File: config.mk
export PLATFORM = ihp-sg13g2
export DESIGN_NAME = piece_plotter
export DESIGN_NICKNAME = d
export VERILOG_FILES = /design/src/rtl/vetris_pkg.sv /design/src/rtl/piece_row_mask.sv /design/src/rtl/piece_plotter.sv
export SDC_FILE = /design/constraint.sdc
export NUM_CORES = 1
export LEC_CHECK = 0
export BUFFER_PORTS_ARGS = -buffer_cell sg13g2_buf_1
export CAP_MARGIN = 20
export CORE_MARGIN = 30
export CORE_UTILIZATION = 45
export CTS_CLUSTER_DIAMETER = 50
export CTS_CLUSTER_SIZE = 4
export DETAILED_ROUTE_END_ITERATION = 7
export PLACE_DENSITY = 0.72
export SETUP_SLACK_MARGIN = 0.5
export SLEW_MARGIN = 20
export SYNTH_ARGS = -nofsm -noshare
export SYNTH_HDL_FRONTEND = slang
export SYNTH_SLANG_ARGS = --single-unit
File: constraint.sdc
create_clock -name clk -period 3.4 [get_ports clk]
set_input_delay 1.02 -clock clk [delete_from_list [all_inputs] [get_ports clk]]
set_output_delay 1.02 -clock clk [all_outputs]
set_load 0.01 [all_outputs]
File: src/rtl/vetris_pkg.sv
/******************************************************************************
 * Module   : vetris_pkg
 * Brief    : Board geometry, piece-word field layout, shape/op codes and
 *            plotter FSM states shared by the board-update engine.
 * Revision : 1.0  initial release
 ******************************************************************************/
`default_nettype none

package vetris_pkg;

  localparam int BOARD_W = 10;
  localparam int BOARD_H = 20;
  localparam int ROW_AW  = 5;

  localparam int X_LSB   = 3;
  localparam int Y_LSB   = 7;
  localparam int SHP_LSB = 13;

  localparam logic [1:0] SHP_NONE   = 2'b00;
  localparam logic [1:0] SHP_LINE   = 2'b01;
  localparam logic [1:0] SHP_SQUARE = 2'b10;

  typedef enum logic [1:0] {
    OP_DRAW   = 2'b00,
    OP_ERASE  = 2'b01,
    OP_CHECK  = 2'b10,
    OP_CHECK2 = 2'b11
  } plot_op_t;

  typedef enum logic [1:0] {
    ST_IDLE = 2'b00,
    ST_RD   = 2'b01,
    ST_MOD  = 2'b10,
    ST_DONE = 2'b11
  } plot_state_t;

endpackage : vetris_pkg

`default_nettype wire

File: src/rtl/piece_row_mask.sv
/******************************************************************************
 * Module   : piece_row_mask
 * Brief    : Shape/x decode into a per-row column mask, row count and a flag
 *            for mask bits that fall off the right edge of the board.
 * Revision : 1.0  initial release
 ******************************************************************************/
`default_nettype none

module piece_row_mask
  import vetris_pkg::*;
(
  input  logic [1:0]         i_shape,
  input  logic [4:0]         i_x,
  output logic [BOARD_W-1:0] o_mask,
  output logic [2:0]         o_rows,
  output logic               o_col_off
);

  // Wide enough that a 2-bit pattern shifted by the largest x never wraps.
  localparam int FULL_W = 34;

  logic [FULL_W-1:0] w_full;

  always_comb begin
    w_full = '0;
    o_rows = 3'd0;
    case (i_shape)
      SHP_LINE: begin
        w_full = FULL_W'(1) << i_x;
        o_rows = 3'd4;
      end
      SHP_SQUARE: begin
        w_full = FULL_W'(3) << i_x;
        o_rows = 3'd2;
      end
      default: begin
        w_full = '0;
        o_rows = 3'd0;
      end
    endcase
  end

  assign o_mask    = w_full[BOARD_W-1:0];
  assign o_col_off = |w_full[FULL_W-1:BOARD_W];

endmodule : piece_row_mask

`default_nettype wire

File: src/rtl/piece_plotter.sv
/******************************************************************************
 * Module   : piece_plotter
 * Brief    : Row-by-row read-modify-write engine that draws, erases or
 *            collision-checks a packed piece against the board RAM.
 * Revision : 1.0  initial release
 ******************************************************************************/
`default_nettype none

module piece_plotter
  import vetris_pkg::*;
(
  input  logic               clk,
  input  logic               rst,
  input  logic               in_valid,
  output logic               in_ready,
  input  logic [31:0]        in_piece,
  input  logic [1:0]         in_op,
  output logic               done,
  output logic               collide,
  output logic [ROW_AW-1:0]  mem_addr,
  output logic               mem_re,
  input  logic [BOARD_W-1:0] mem_rdata,
  output logic               mem_we,
  output logic [BOARD_W-1:0] mem_wdata
);

  plot_state_t        r_state;
  plot_op_t           r_op;
  logic [1:0]         r_k;
  logic [1:0]         r_last;
  logic [5:0]         r_y;
  logic [BOARD_W-1:0] r_mask;
  logic               r_col_off;
  logic               r_coll;

  logic [BOARD_W-1:0] w_mask;
  logic [2:0]         w_rows;
  logic               w_col_off;
  logic [6:0]         w_row;
  logic               w_row_off;
  logic               w_wr;
  logic               w_hit;
  logic               w_accept;
  logic               w_unused_bits;

  assign w_unused_bits = ^{in_piece[31:15], in_piece[2:0]};

  piece_row_mask u_mask (
    .i_shape   (in_piece[SHP_LSB+1:SHP_LSB]),
    .i_x       ({1'b0, in_piece[X_LSB+3:X_LSB]}),
    .o_mask    (w_mask),
    .o_rows    (w_rows),
    .o_col_off (w_col_off)
  );

  assign w_accept  = in_valid && (r_state == ST_IDLE);
  assign w_row     = 7'(r_y) + 7'(r_k);
  assign w_row_off = (w_row > 7'(BOARD_H - 1));
  assign w_wr      = (r_state == ST_MOD) && !w_row_off &&
                     ((r_op == OP_DRAW) || (r_op == OP_ERASE));
  assign w_hit     = (r_op != OP_ERASE) && !w_row_off && (|(mem_rdata & r_mask));

  assign in_ready  = (r_state == ST_IDLE);
  assign done      = (r_state == ST_DONE);
  assign collide   = (r_state == ST_DONE) ? r_coll : 1'b0;
  assign mem_re    = (r_state == ST_RD) && !w_row_off;
  assign mem_we    = w_wr;
  assign mem_addr  = ((r_state == ST_RD) || (r_state == ST_MOD)) ? w_row[ROW_AW-1:0] : '0;
  assign mem_wdata = !w_wr ? '0 :
                     (r_op == OP_DRAW) ? (mem_rdata | r_mask) : (mem_rdata & ~r_mask);

  always_ff @(posedge clk) begin
    if (rst) begin
      r_state   <= ST_IDLE;
      r_op      <= OP_DRAW;
      r_k       <= 2'd0;
      r_last    <= 2'd0;
      r_y       <= 6'd0;
      r_mask    <= '0;
      r_col_off <= 1'b0;
      r_coll    <= 1'b0;
    end else begin
      case (r_state)
        ST_IDLE: begin
          if (w_accept) begin
            r_op      <= plot_op_t'(in_op);
            r_y       <= in_piece[Y_LSB+5:Y_LSB];
            r_mask    <= w_mask;
            r_col_off <= w_col_off;
            r_last    <= 2'(w_rows - 3'd1);
            r_k       <= 2'd0;
            r_coll    <= 1'b0;
            r_state   <= (w_rows == 3'd0) ? ST_DONE : ST_RD;
          end
        end
        ST_RD: r_state <= ST_MOD;
        ST_MOD: begin
          // Off-board geometry counts as a collision for every op.
          r_coll <= r_coll | r_col_off | w_row_off | w_hit;
          if (r_k == r_last) begin
            r_state <= ST_DONE;
          end else begin
            r_k     <= r_k + 2'd1;
            r_state <= ST_RD;
          end
        end
        default: r_state <= ST_IDLE;
      endcase
    end
  end

endmodule : piece_plotter

`default_nettype wire

File: ihp-sg13g2_excerpts/config.mk
# Some lines of ihp-sg13g2/config.mk
# The design's config.mk overrides what is set with ?=.
export DONT_USE_CELLS += \
sg13g2_lgcp_1 \
sg13g2_sighold \
sg13g2_slgcp_1 \
sg13g2_dfrbp_2
export MIN_ROUTING_LAYER    ?= Metal2
export MAX_ROUTING_LAYER    ?= Metal5
File: ihp-sg13g2_excerpts/tech.lef
# Some lines of ihp-sg13g2/lef/sg13g2_tech.lef
LAYER Metal1
  TYPE ROUTING ;
  DIRECTION HORIZONTAL ;
  PITCH 0.42 ;
  WIDTH 0.16 ;
END Metal1
LAYER Metal2
  TYPE ROUTING ;
  DIRECTION VERTICAL ;
  PITCH 0.48 ;
  WIDTH 0.20 ;
END Metal2
LAYER Metal3
  TYPE ROUTING ;
  DIRECTION HORIZONTAL ;
  PITCH 0.42 ;
  WIDTH 0.20 ;
END Metal3
LAYER Metal4
  TYPE ROUTING ;
  DIRECTION VERTICAL ;
  PITCH 0.48 ;
  WIDTH 0.20 ;
END Metal4
LAYER Metal5
  TYPE ROUTING ;
  DIRECTION HORIZONTAL ;
  PITCH 0.42 ;
  WIDTH 0.20 ;
END Metal5
# Some lines of ihp-sg13g2/lef/sg13g2_stdcell.lef
SITE CoreSite
  CLASS CORE ;
  SIZE 0.48 BY 3.78 ;
END CoreSite
File: ihp-sg13g2_excerpts/setRC.tcl
# Some lines of ihp-sg13g2/setRC.tcl
# Resistance in kohm and capacitance in pF, per um of wire. Final timing uses extracted values instead.
set_layer_rc -layer Metal2 -resistance 2.53519E-03 -capacitance 1.69121E-04
set_layer_rc -layer Metal3 -resistance 1.54329E-03 -capacitance 1.82832E-04
set_layer_rc -layer Metal4 -resistance 6.31424E-04 -capacitance 1.66454E-04
set_layer_rc -layer Metal5 -resistance 6.84051E-04 -capacitance 8.57431E-05
set_wire_rc -signal -resistance 2.07259E-03 -capacitance 1.73072E-04
set_wire_rc -clock -resistance 2.48603E-03 -capacitance 1.44812E-04
File: ihp-sg13g2_excerpts/cells.lib
/* Parts of the Liberty data used for synthesis and timing (excerpt, values as in the source).
   Cells: for some kinds of gate, the type with the most total area after synthesis of run 1. Some
   cells of the worst setup path after synthesis of run 1 are included. Delay tables are given for
   some arcs of that path, cut to the rows and columns near its slews and loads. Where several
   tables fit an arc's edges, the slowest sets its delay; tables that set no delay on this path are
   left out. The other tables are samples, cut to their first index points. Everything else is left
   out. */
/* ihp-sg13g2/lib/sg13g2_stdcell_typ_1p20V_25C.lib */
library (sg13g2_stdcell_typ_1p20V_25C) {
  delay_model : table_lookup;
  capacitive_load_unit (1,pf);
  leakage_power_unit : "1pW";
  time_unit : "1ns";
  voltage_unit : "1V";
  nom_temperature : 25;
  nom_voltage : 1.2;
  operating_conditions (sg13g2_stdcell_typ_1p20V_25C) {
    process : 1;
    temperature : 25;
    voltage : 1.2;
  }
  lu_table_template (TIMING_DELAY_7x7ds1) {
    variable_1 : input_net_transition;
    variable_2 : total_output_net_capacitance;
  }
  power_lut_template (passive_POWER_7x1ds1) {
    variable_1 : input_transition_time;
  }
  cell (sg13g2_a21oi_1) {
    area : 9.072;
    cell_leakage_power : 114.477;
    pin (Y) {
      direction : "output";
      function : "!((A1*A2)+B1)";
      timing () {
        related_pin : "B1";
        timing_sense : negative_unate;
        timing_type : combinational;
        when : "(A1 * !A2)";
        cell_fall (TIMING_DELAY_7x7ds1) {
          index_1 ("0.0186, 0.0966");
          index_2 ("0.001, 0.0234");
          values ( \
            "0.0222611, 0.0743531", \
            "0.0440485, 0.120523" \
          );
        }
      }
    }
    pin (A1) {
      direction : "input";
      capacitance : 0.00301392;
      rise_capacitance : 0.00298592;
      fall_capacitance : 0.00304192;
    }
    pin (A2) {
      direction : "input";
      capacitance : 0.00304949;
      rise_capacitance : 0.00309582;
      fall_capacitance : 0.00300316;
    }
    pin (B1) {
      direction : "input";
      capacitance : 0.00287829;
      rise_capacitance : 0.0029488;
      fall_capacitance : 0.00280779;
    }
  }
  cell (sg13g2_dfrbpq_1) {
    area : 48.9888;
    cell_leakage_power : 510.516;
    pin (Q) {
      direction : "output";
      function : "IQ";
    }
    pin (CLK) {
      direction : "input";
      capacitance : 0.00276968;
      rise_capacitance : 0.00296935;
      fall_capacitance : 0.00253673;
      internal_power () {
        rise_power (passive_POWER_7x1ds1) {
          index_1 ("0.0186, 0.0966, 0.174");
          values ( \
            "0.0110468, 0.0106605, 0.0106869" \
          );
        }
      }
    }
    pin (D) {
      direction : "input";
      capacitance : 0.00141962;
      rise_capacitance : 0.00140953;
      fall_capacitance : 0.00142972;
    }
    pin (RESET_B) {
      direction : "input";
      capacitance : 0.00508666;
      rise_capacitance : 0.00509659;
      fall_capacitance : 0.00507838;
    }
    ff (IQ,IQN) {
      clear : "RESET_B'";
      clocked_on : "CLK";
      next_state : "D";
    }
  }
  cell (sg13g2_nand2_1) {
    area : 7.2576;
    cell_leakage_power : 81.2456;
    pin (Y) {
      direction : "output";
      function : "!(A*B)";
    }
    pin (A) {
      direction : "input";
      capacitance : 0.00288593;
      rise_capacitance : 0.00292764;
      fall_capacitance : 0.00284422;
    }
    pin (B) {
      direction : "input";
      capacitance : 0.00297812;
      rise_capacitance : 0.00309603;
      fall_capacitance : 0.0028602;
    }
  }
  cell (sg13g2_nor2_1) {
    area : 7.2576;
    cell_leakage_power : 82.9235;
    pin (Y) {
      direction : "output";
      function : "!(A+B)";
      timing () {
        related_pin : "B";
        timing_sense : negative_unate;
        timing_type : combinational;
        cell_rise (TIMING_DELAY_7x7ds1) {
          index_1 ("0.0186, 0.0966");
          index_2 ("0.001, 0.0234");
          values ( \
            "0.0354437, 0.167884", \
            "0.0583183, 0.203188" \
          );
        }
      }
    }
    pin (A) {
      direction : "input";
      capacitance : 0.00304068;
      rise_capacitance : 0.00301218;
      fall_capacitance : 0.00306918;
    }
    pin (B) {
      direction : "input";
      capacitance : 0.00291906;
      rise_capacitance : 0.00299277;
      fall_capacitance : 0.00284534;
    }
  }
  cell (sg13g2_nor2b_1) {
    area : 9.072;
    pin (Y) {
      direction : "output";
      function : "!(A+!B_N)";
      timing () {
        related_pin : "B_N";
        timing_sense : positive_unate;
        timing_type : combinational;
        cell_rise (TIMING_DELAY_7x7ds1) {
          index_1 ("0.0186, 0.0966");
          index_2 ("0.001, 0.0234, 0.039");
          values ( \
            "0.0718906, 0.203199, 0.292994", \
            "0.105429, 0.236985, 0.327056" \
          );
        }
      }
    }
    pin (A) {
      direction : "input";
      capacitance : 0.00292348;
      rise_capacitance : 0.00299738;
      fall_capacitance : 0.00284958;
    }
    pin (B_N) {
      direction : "input";
      capacitance : 0.00226593;
      rise_capacitance : 0.00229613;
      fall_capacitance : 0.00223574;
    }
  }
  cell (sg13g2_xnor2_1) {
    area : 14.5152;
    cell_leakage_power : 194.767;
    pin (Y) {
      direction : "output";
      function : "!(A^B)";
    }
    pin (A) {
      direction : "input";
      capacitance : 0.00562179;
      rise_capacitance : 0.00565498;
      fall_capacitance : 0.0055886;
    }
    pin (B) {
      direction : "input";
      capacitance : 0.00508831;
      rise_capacitance : 0.00510961;
      fall_capacitance : 0.00506701;
    }
  }
}
The excerpt's cells in the synthesized netlist of run 1
{ "synth_cells_by_type": {"columns": ["cell", "count", "area_um2"], "rows": [
  ["dfrbpq_1", 26, 1273.7],
  ["a21oi_1", 26, 235.9],
  ["nor2_1", 29, 210.5],
  ["nand2_1", 26, 188.7],
  ["nor2b_1", 14, 127.0],
  ["xnor2_1", 5, 72.6],
  ["other types (26)", 94, 1008.4],
  ["total", 220, 3116.7]
]} }

Slew, load and delay along the worst setup path after synthesis of run 1
Ideal clock, no wire load.
{ "synth_path_start": {"path_type": "input to output", "port_arrival_ns": 1.0200} }
{ "synth_arcs": {"columns": ["cell", "pins", "edges", "input_transition_ns", "fanout", "load_cap_pF", "arc_delay_ns"], "rows": [
  ["nor2b_1", "B_N -> Y", "rise -> rise", 0.0000, 1, 0.0030, 0.0753],
  ["a21oi_1", "B1 -> Y", "rise -> fall", 0.0485, 1, 0.0028, 0.0357],
  ["nor2_1", "B -> Y", "fall -> rise", 0.0680, 1, 0.0100, 0.1063]
]} }
{ "synth_capture": {"arrival_ns": 1.2373, "required_time_ns": 2.3800, "path_slack_ns": 1.1427} }

==> results of run 1 <==
-- flip-flops by register name (all words and copies together) (netlist names) --
signal,count
r_coll,1
r_op,2
r_k,2
r_state,2
r_mask,10
r_col_off,1
r_y,6
r_last,2
-- logic make-up after synthesis --
logic type	after synthesis	share of synthesized area, %
other	1	0.233
multiplexers	1	0.582
flip-flops	26	40.9
AO/OA/AOI/OAI	50	16.1
buffers and inverters	18	5.76
XOR/XNOR	9	4.19
AND/OR/NAND/NOR	115	32.3
-- area by class of cell --
cell class,instances,area [um2]
tie,26,189
timing repair buffer,58,421
sequential,26,1270
inverter,7,38.1
multi-input combinational,175,1660
fill,415,2890
clock inverter,2,10.9
clock buffer,5,72.6
-- Yosys cell counts --
cell / instances / area share [%]
a21o_1: 1 / 0.41
a21oi_1: 26 / 7.6
a21oi_2: 2 / 0.93
a221oi_1: 2 / 0.93
a22oi_1: 12 / 4.2
and2_1: 4 / 1.2
buf_1: 4 / 0.93
buf_2: 3 / 0.87
buf_4: 1 / 0.47
buf_8: 3 / 2.3
dfrbpq_1: 26 / 41
inv_1: 7 / 1.2
mux2_1: 1 / 0.58
nand2_1: 26 / 6.1
nand2b_1: 7 / 2.0
nand2b_2: 1 / 0.47
nand3_1: 8 / 2.3
nand3b_1: 1 / 0.41
nand4_1: 1 / 0.35
nor2_1: 29 / 6.8
nor2_2: 9 / 3.1
nor2b_1: 14 / 4.1
nor3_1: 7 / 2.0
nor3_2: 3 / 1.6
o21ai_1: 7 / 2.0
or2_1: 2 / 0.58
or3_1: 1 / 0.41
or3_2: 1 / 0.47
or4_1: 1 / 0.47
tiehi: 1 / 0.23
xnor2_1: 5 / 2.3
xor2_1: 4 / 1.9
-- where the power goes --
| group | total [mW] | internal [mW] | switching [mW] |
|---|---|---|---|
| clock | 0.124 | 0.0562 | 0.0679 |
| combinational | 0.101 | 0.0401 | 0.0611 |
| sequential | 0.440 | 0.430 | 0.00949 |
-- critical path, stage by stage, from the launching register on --
cell and delay [ns]:
dfrbpq_1 0.28, nand3_1 0.16, and2_1 0.11, a21oi_2 0.10, or3_2 0.15, buf_1 0.22
nor2_2 0.08, buf_1 0.10
-- how the worst max path moves through the flow --
stage / startpoint / endpoint / cells past startpoint
4_1_cts: r_k[0] / mem_wdata[2] / 7
3_5_place_dp: mem_rdata[0] / mem_wdata[0] / 5
2_1_floorplan: mem_rdata[9] / mem_wdata[9] / 3
3_3_place_gp: mem_rdata[6] / mem_wdata[6] / 5
5_1_grt: r_k[0] / mem_wdata[4] / 7
6_report: r_k[0] / mem_wdata[2] / 7
-- per-stage QoR --
step                hold slack, ns  area, um2  setup slack, ns  total power, mW  util (%)
finish                       0.311       3660            0.989            0.666      55.9
global route                 0.326       3660            0.901            0.692      55.9
CTS                          0.308       3660            0.975            0.669      55.9
detailed placement           0.295       3580            0.982            0.549      54.6
global placement             0.296       3580            0.993            0.546      54.6
floorplan                    0.279       3300             1.14            0.520         -
-- per-layer routing --
| layer | vias up | GRT usage, % |
|---|---|---|
| Metal2 | 666 | 10.9 |
| Metal1 | 897 | - |
| Metal3 | 6 | 6.81 |
| Metal4 | 0 | 0 |
| Metal5 | - | 0 |
==> key figures, run 1 <==
Floorplan
  • Row Count: 21
  • DIE AREA: 20,500 um2
  • Core area: 6550 um2
  • Ports: 67
  • Initial core utilization: 47.6%
  • Die height: 143 um
  • N_taps: 0
  • Die Wd: 143 um

STA
  • Clock skew: 0.00478 ns
  • Max-fanout violation count: 0
  • Worst slew margin: 91.1%
  • RSZ-0062 raised after global routing: no
  • Fmax: 0.415 GHz
  • Final Max Tran Viols: 0
  • Final Hold Fails: 0
  • Setup TNS: 0 ns
  • Setup violations, final: 0
  • Worst-margin pin slew: 0.224 ns
  • Period Utilization, post-route: 70.9%
  • Final min period: 2.41 ns

Clock tree
  • Clk sinks: 26
  • Post-CTS Resized: 0
  • CTS tree: done
  • Reg clk slew, reported paths: 0.05 ns
  • Worst-skew pair later-pin latency: 0.20 ns
  • Root Driver: buf_4
  • Postcts setup bufs: 0
  • TritonCTS Buffers: 5
  • Hold-fix buffers, CTS: 0
  • Max Buffers Root-to-Sink: 2
  • H-tree Lvls: 2

Global route
  • First-pass GRT wire length: 9840 um
  • Largest net degree at the start of global routing: 9
  • Vias in the first global route: 1,604
  • Total global routing track utilization: 4.33%
  • GRT overflow: 0
  • Initial antenna violation count: 0

Detailed routing
  • Detail Route Antenna Nets: 0
  • Drt total wl: 6340 um
  • DRT iter0 DRCs: 59
  • Wire length per cell: 21.2 um
  • Drt drc: 0
  • TritonRoute pass-1 iters: 4
  • Routed vias/inst: 5.25
  • Top routing layer used: Metal4
  • DR WL Metal4: 18 um
  • Vias post-DR: 1,569
  • Metal3 WL: 2890 um
  • Metal2 Wirelength: 3430 um

Layout
  • Layout cell share with drive strength beyond 1: 7.02%
  • Fin cells: 299
  • Final net count: 346
  • Commonest non-fill, non-tap cell in the layout: buf_1
  • # diodes: 0
  • Synth-to-Final Area Change: 17.5%
  • Most frequent cells in the layout: buf_1, nor2_1

Synthesis
  • Register area share after synthesis: 40.9%
  • YS warnings: 1
  • Post-Syn Area per Cell: 14.2 um2
  • Post-Synthesis Cells: 220
  • Synth Cell Area: 3120 um2
  • FF+latch count, synth: 26
  • Unique masters post-synth: 32

Placement
  • I/O Buffers: 46
  • HPWL Detailed: 5330 um
  • Routability-driven placement congestion ratio: 0.499
  • DP Cell Count: 292

Setup path
  • Worst setup SP type: flip-flop
  • Cells on worst reg2reg path: 6
  • Worst EP required: 2.38 ns
  • Worst Setup End Kind: output port
  • CP Class: flip-flop to output port
  • R2R Path Start: r_state[1]
  • Peak fanout along the critical path: 8
  • R2R Setup Slk: 2.19 ns
  • Data arrival, critical path: 1.39 ns
  • Worst reg2reg endpoint: r_op[0]

Status
  • Outcome: finished, final reports clean

Job
  • Max-cap violation count: 0

Pwr
  • Power Dens Cells: 182 nW/um2
  • Max VDD drop: 2170 uV
  • Leak: 185 nW

Min path
  • Worst hold path class: flip-flop to flip-flop
  • Hold worst-path end: r_col_off
  • Hold_sp: r_col_off
  • Hold path depth: 2
No activity file was read; power rests on OpenSTA's default activity.
==> inputs of run 2 (changes only) <==
- ABC_AREA: unset -> 1
- PLACE_DENSITY: 0.72 -> 0.76
- clock period: 3.4 -> 2.04 ns (I/O delays scaled with it)
==> key figures, run 2 <==
Pwr
  • Comb power frac: 21.3%
  • Leak: 162 nW
  • Sw Pwr: 288 uW
  • Switch share: 23.2%
  • Cell-internal power: 953 uW
  • Power share of the clock group: 17.0%
  • Final Total Pwr: 1.24 mW
  • Max VDD drop: 4170 uV
  • Reg power frac: 61.7%
  • Power Dens Cells: 305 nW/um2

Setup path
  • Data arrival, critical path: 1.53 ns
  • Peak fanout along the critical path: 8
  • Crit path cell chain: nand2_2, o21ai_1, nand3_1, buf_4, xnor2_1, nand2_2, buf_1, nand2_2, nor2b_2, inv_4, buf_16, a21oi_2, buf_2
  • Worst setup SP type: flip-flop
  • Worst EP required: 1.43 ns
  • Slowest-stage cell, CP: dfrbpq_2
  • CP top delay family: buffers and inverters
  • Worst Setup SP: r_k[0]
  • Worst Path Buf+Inv: 5
  • Most used cell, CP: nand2_2
  • R2R Path Start: r_k[0]
  • CP Class: flip-flop to output port
  • Largest stage delay on the critical path: 0.20 ns
  • Worst Setup End Kind: output port

Layout
  • Fill cells: 370
  • Synth-to-Final Area Change: 36.4%
  • Final net count: 405
  • Commonest non-fill, non-tap cell in the layout: buf_1
  • # diodes: 0
  • Largest regs: r_mask x10, r_y x6
  • Max reg flops: 10
  • Largest Register: r_mask
  • Layout cell share with drive strength beyond 1: 16.2%
  • Fin cells: 359
  • Most frequent cells in the layout: buf_1, nand2_1, inv_1, a21oi_1, tiehi

Placement
  • I/O Buffers: 46
  • Routability-driven placement congestion ratio: 0.496
  • HPWL Detailed: 5420 um
  • DP Cell Count: 316

STA
  • Clock skew: 0.00609 ns
  • RSZ-0062 raised after global routing: yes
  • Final Hold Fails: 0
  • Fmax: 0.467 GHz
  • Worst-margin pin slew: 0.216 ns
  • Setup violations, final: 12
  • Max-fanout violation count: 0
  • Setup TNS: -0.842 ns
  • Final worst setup slack: -0.0994 ns
  • Worst slew margin: 91.4%
  • Period Utilization, post-route: 105%
  • Final Max Tran Viols: 0
  • Final min period: 2.14 ns

Synthesis
  • Register area share after synthesis: 42.6%
  • Synth area leaders: dfrbpq_1, a21oi_1, nand2_1, nor2_1, o21ai_1
  • YS warnings: 1
  • Synth top cells by count: nand2_1, a21oi_1, inv_1
  • Area leader, netlist: dfrbpq_1
  • Unique masters post-synth: 20
  • Post-synth top area share: 42.6%
  • Post-Syn Area per Cell: 12.4 um2
  • Top FF cell, synth: dfrbpq_1
  • Post-Synthesis Cells: 240
  • Most numerous cell in the Yosys netlist: nand2_1
  • FF+latch count, synth: 26
  • Synth Cell Area: 2990 um2

Global route
  • Initial antenna violation count: 0
  • GRT overflow: 0
  • Total global routing track utilization: 4.84%
  • Largest net degree at the start of global routing: 9
  • Vias in the first global route: 1,783
  • First-pass GRT wire length: 10,800 um

Detailed routing
  • Detail Route Antenna Nets: 0
  • Metal3 WL: 2960 um
  • Metal2 Wirelength: 4020 um
  • TritonRoute pass-1 iters: 4
  • Wire length per cell: 19.9 um
  • Vias post-DR: 1,764
  • Drt total wl: 7150 um
  • Routed vias/inst: 4.91
  • DR WL Metal4: 170 um
  • Drt drc: 0
  • DRT iter0 DRCs: 108

Status
  • Failing checks: negative setup slack
  • Outcome: finished, violations left

Floorplan
  • Ports: 67
  • Row Count: 21
  • Initial core utilization: 46.4%
  • Die Wd: 141 um
  • Core area: 6440 um2
  • Die height: 141 um
  • DIE AREA: 20,000 um2
  • N_taps: 0

Clock tree
  • Reg clk slew, reported paths: 0.05 ns
  • TritonCTS Buffers: 5
  • Worst-skew pair later-pin latency: 0.20 ns
  • H-tree Lvls: 2
  • Clk sinks: 26
  • Root Driver: buf_4
  • CTS tree: done
  • Hold-fix buffers, CTS: 0
  • Max Buffers Root-to-Sink: 2

Job
  • Max-cap violation count: 0

Min path
  • Worst hold path class: flip-flop to flip-flop
  • Hold_sp: r_y[5]
## run 2: changes by cell type after synthesis, sizes merged, moves of 7 or more
cell | previous run | this run
nand2 | 26 | 44
nor2b | 14 | 7
a22oi | 12 | 0
a21oi | 28 | 39
o21ai | 7 | 24
inv | 7 | 36
## run 2: logic make-up (layout without fill, tap and decap cells)
| logic type | Yosys count | after routing | synth area share (%) |
|---|---|---|---|
| and+or+nand+nor | 104 | 104 | 27.6 |
| DFF | 26 | 26 | 42.6 |
| buffers and inverters | 41 | 135 | 7.96 |
| AOI/OAI and AO/OA | 63 | 63 | 19.1 |
| other | 1 | 26 | 0.243 |
| xor gates and xnor gates | 5 | 5 | 2.43 |
## run 2: what timing repair did
item / in CTS / in global routing
setup endpoints to repair: 17 / 18
pin swaps: 6 / 8
setup buffers: 26 / 9
cloned: 0 / 0
gates resized for setup: 23 / 13
## run 2: stage by stage
stage	util [%]	setup WS [ns]	cell area [um2]	hold slack (ns)
finish	63.3	-0.0994	4070	0.305
CTS	61.4	0.0516	3960	0.306
floorplan	-	0.362	3220	0.265
detailed placement	55.8	0.0475	3590	0.280
global placement	55.8	0.0992	3590	0.279
global route	63.3	-0.330	4070	0.324
## run 2: worst register-to-register path, delay by kind of cell (launching register included)
family	cells	stage delay [ns]
compound gates	2	0.20
xor+xnor	1	0.12
buf+inv	16	1.07
flops	1	0.20
simple gates	5	0.43
## run 2: worst paths after layout
| path | endpoint | depth (start not counted) | slack, ns |
|---|---|---|---|
| worst max register to register | r_coll | 24 | -0.08 |
| worst max-delay path | mem_wdata[4] | 13 | -0.1 |
| worst min register to register | r_y[5] | 2 | 0.31 |
| worst min-delay path | r_y[5] | 2 | 0.31 |
## run 2: metal layers
metal,share of wire [%],up-vias,GRT usage (%)
Metal3,41,27,7.13
Metal5,0,-,0
Metal4,2.4,0,0.183
Metal1,-,998,-
Metal2,56,739,12.7
## run 2: area by class of cell
type                            count  area (um2)  share of cell area [%]
Clock buffer                        6        79.8                    1.96
Clock inverter                      2        10.9                   0.267
Inverter                           36         201                    4.94
Multi-Input combinational cell    172        1560                    38.4
Sequential cell                    26        1280                    31.4
Tie cell                           26         189                    4.63
Timing Repair Buffer               91         748                    18.4
## run 2: power by group through the flow
stage | sequential [mW] | clock, mW | combinational, mW
after floorplan | 0.770 | 0 | 0.141
after global placement | 0.773 | 0 | 0.207
after detailed placement | 0.774 | 0 | 0.214
after CTS | 0.766 | 0.217 | 0.244
after global routing | 0.768 | 0.235 | 0.299
final | 0.766 | 0.211 | 0.265
==> inputs of run 3 (changes only) <==
- ABC_AREA: 1 -> unset
- PLACE_DENSITY: 0.76 -> 0.75
==> key figures, run 3 (synthesis results as in run 1) <==
Detailed routing
  • TritonRoute pass-1 iters: 4
  • Vias post-DR: 1,644
  • Drt drc: 0
  • Routed vias/inst: 5.17
  • Drt total wl: 6860 um
  • Detail Route Antenna Nets: 0
  • DRT iter0 DRCs: 95
  • Wire length per cell: 21.6 um

STA
  • Max-fanout violation count: 0
  • Worst-margin pin slew: 0.340 ns
  • Setup violations, final: 0
  • Clock skew: 0.00196 ns
  • Hold Worst Slack: 0.308 ns
  • RSZ-0062 raised after global routing: yes
  • Fmax: 0.588 GHz
  • Setup TNS: 0 ns
  • Final Hold Fails: 0
  • Final worst setup slack: 0.339 ns
  • Final Max Tran Viols: 0
  • Period Utilization, post-route: 83.4%
  • Worst slew margin: 86.4%
  • Final min period: 1.70 ns

Clock tree
  • CTS tree: done
  • Worst-skew pair later-pin latency: 0.19 ns
  • H-tree Lvls: 2
  • Max Buffers Root-to-Sink: 2
  • Clk sinks: 26
  • TritonCTS Buffers: 5
  • Root Driver: buf_4
  • Hold-fix buffers, CTS: 0
  • Reg clk slew, reported paths: 0.05 ns

Placement
  • Routability-driven placement congestion ratio: 0.489
  • Dpl ws: 0.347 ns
  • I/O Buffers: 46
  • HPWL Detailed: 5280 um

Global route
  • GRT overflow: 0
  • Initial antenna violation count: 0
  • Largest net degree at the start of global routing: 9
  • Total global routing track utilization: 4.65%
  • First-pass GRT wire length: 10,700 um
  • Vias in the first global route: 1,714

Floorplan
  • Die Wd: 143 um
  • Ports: 67
  • Die height: 143 um
  • N_taps: 0
  • DIE AREA: 20,500 um2
  • Row Count: 21
  • Initial core utilization: 47.6%
  • Core area: 6550 um2

Layout
  • # diodes: 0
  • Largest Register: r_mask
  • Largest regs: r_mask x10, r_y x6
  • Commonest non-fill, non-tap cell in the layout: buf_1
  • Layout cell share with drive strength beyond 1: 16.4%
  • Fill cells: 389
  • Most frequent cells in the layout: buf_1, nor2_1, a21oi_1, nand2_1, tiehi
  • Max reg flops: 10
  • Synth-to-Final Area Change: 25.2%
  • Final net count: 365

Setup path
  • Worst EP required: 1.43 ns
  • Largest stage delay on the critical path: 0.21 ns
  • CP Class: flip-flop to output port
  • Worst Setup End Kind: output port
  • Data arrival, critical path: 1.09 ns
  • Worst setup SP type: flip-flop
  • Peak fanout along the critical path: 8
  • Most used cell, CP: a21oi_2
  • Slowest-stage cell, CP: dfrbpq_2
  • Crit path cell chain: a21oi_2, nand2b_1, a21oi_2, or3_2, buf_8, nor2_2, buf_2

Min path
  • Worst hold path class: flip-flop to flip-flop

Pwr
  • Final Total Pwr: 1.13 mW
  • Power Dens Cells: 291 nW/um2
  • Leak: 178 nW
  • Max VDD drop: 2000 uV

Job
  • Max-cap violation count: 0

Status
  • Outcome: finished, final reports clean
==> run 3: changes by cell type in the layout (fill, tap and decap cells not counted), moves of 4 or more <==
cell,previous run,this run
a21oi_1,32,26
a21oi_2,7,2
a22oi_1,0,12
buf_1,70,56
inv_1,37,9
nand2_1,38,26
nand2_2,6,0
nor2_1,21,28
nor2b_1,5,14
nor3_2,0,5
o21ai_1,24,7
xor2_1,0,4
==> run 3: what timing repair did <==
action / 4_1_cts / 5_1_grt
setup endpoints to repair: 17 / 17
resized for setup: 30 / 3
pin swaps: 16 / 3
setup buffers: 13 / 6
cloned: 0 / 0
==> run 3: report_power, final <==
group / switching, mW / internal, mW / total [mW]
Sequential: 0.0145 / 0.720 / 0.734
Combinational: 0.111 / 0.0864 / 0.198
Clock: 0.109 / 0.0936 / 0.203
==> run 3: through the flow <==
stage / utilization [%] / instance area, um2 / std cells
3_5_place_dp: 54.6 / 3580 / 292
3_3_place_gp: 54.6 / 3580 / 292
6_report: 59.6 / 3900 / 318
5_1_grt: 59.6 / 3900 / 318
2_1_floorplan: - / 3300 / 245
4_1_cts: 58.7 / 3850 / 312
==> run 3: path summary, 6_finish.rpt <==
check,from,end,slack [ns],cells after the start
worst max register to register,r_state[0],r_y[5],0.77,6
worst min register to register,r_col_off,r_col_off,0.31,2
worst max-delay path,r_y[0],mem_wdata[0],0.34,7
worst min-delay path,r_col_off,r_col_off,0.31,2
==> run 3: layout make-up <==
type                       instances  area [um2]  share of cell area, %
clock inverter                     2        10.9                  0.279
timing repair buffer              77         631                   16.2
sequential                        26        1290                   33.0
clock buffer                       5        72.6                   1.86
multi-input combinational        175        1670                   42.9
tie                               26         189                   4.83
inverter                           7        38.1                  0.976
==> run 3: worst max-delay path, delay by kind of cell, from the launching register on <==
kind            cells  cell delay, ns
simple gates        3            0.34
buf+inv             2            0.19
flops               1            0.21
compound gates      2            0.16
==> run 3: metal layers <==
metal | GRT usage (%) | vias to the layer above | wire, um
Metal1 | - | 931 | -
Metal2 | 11.7 | 698 | 3900
Metal3 | 7.32 | 15 | 2890
Metal4 | 0 | 0 | 73
Metal5 | 0 | - | 0
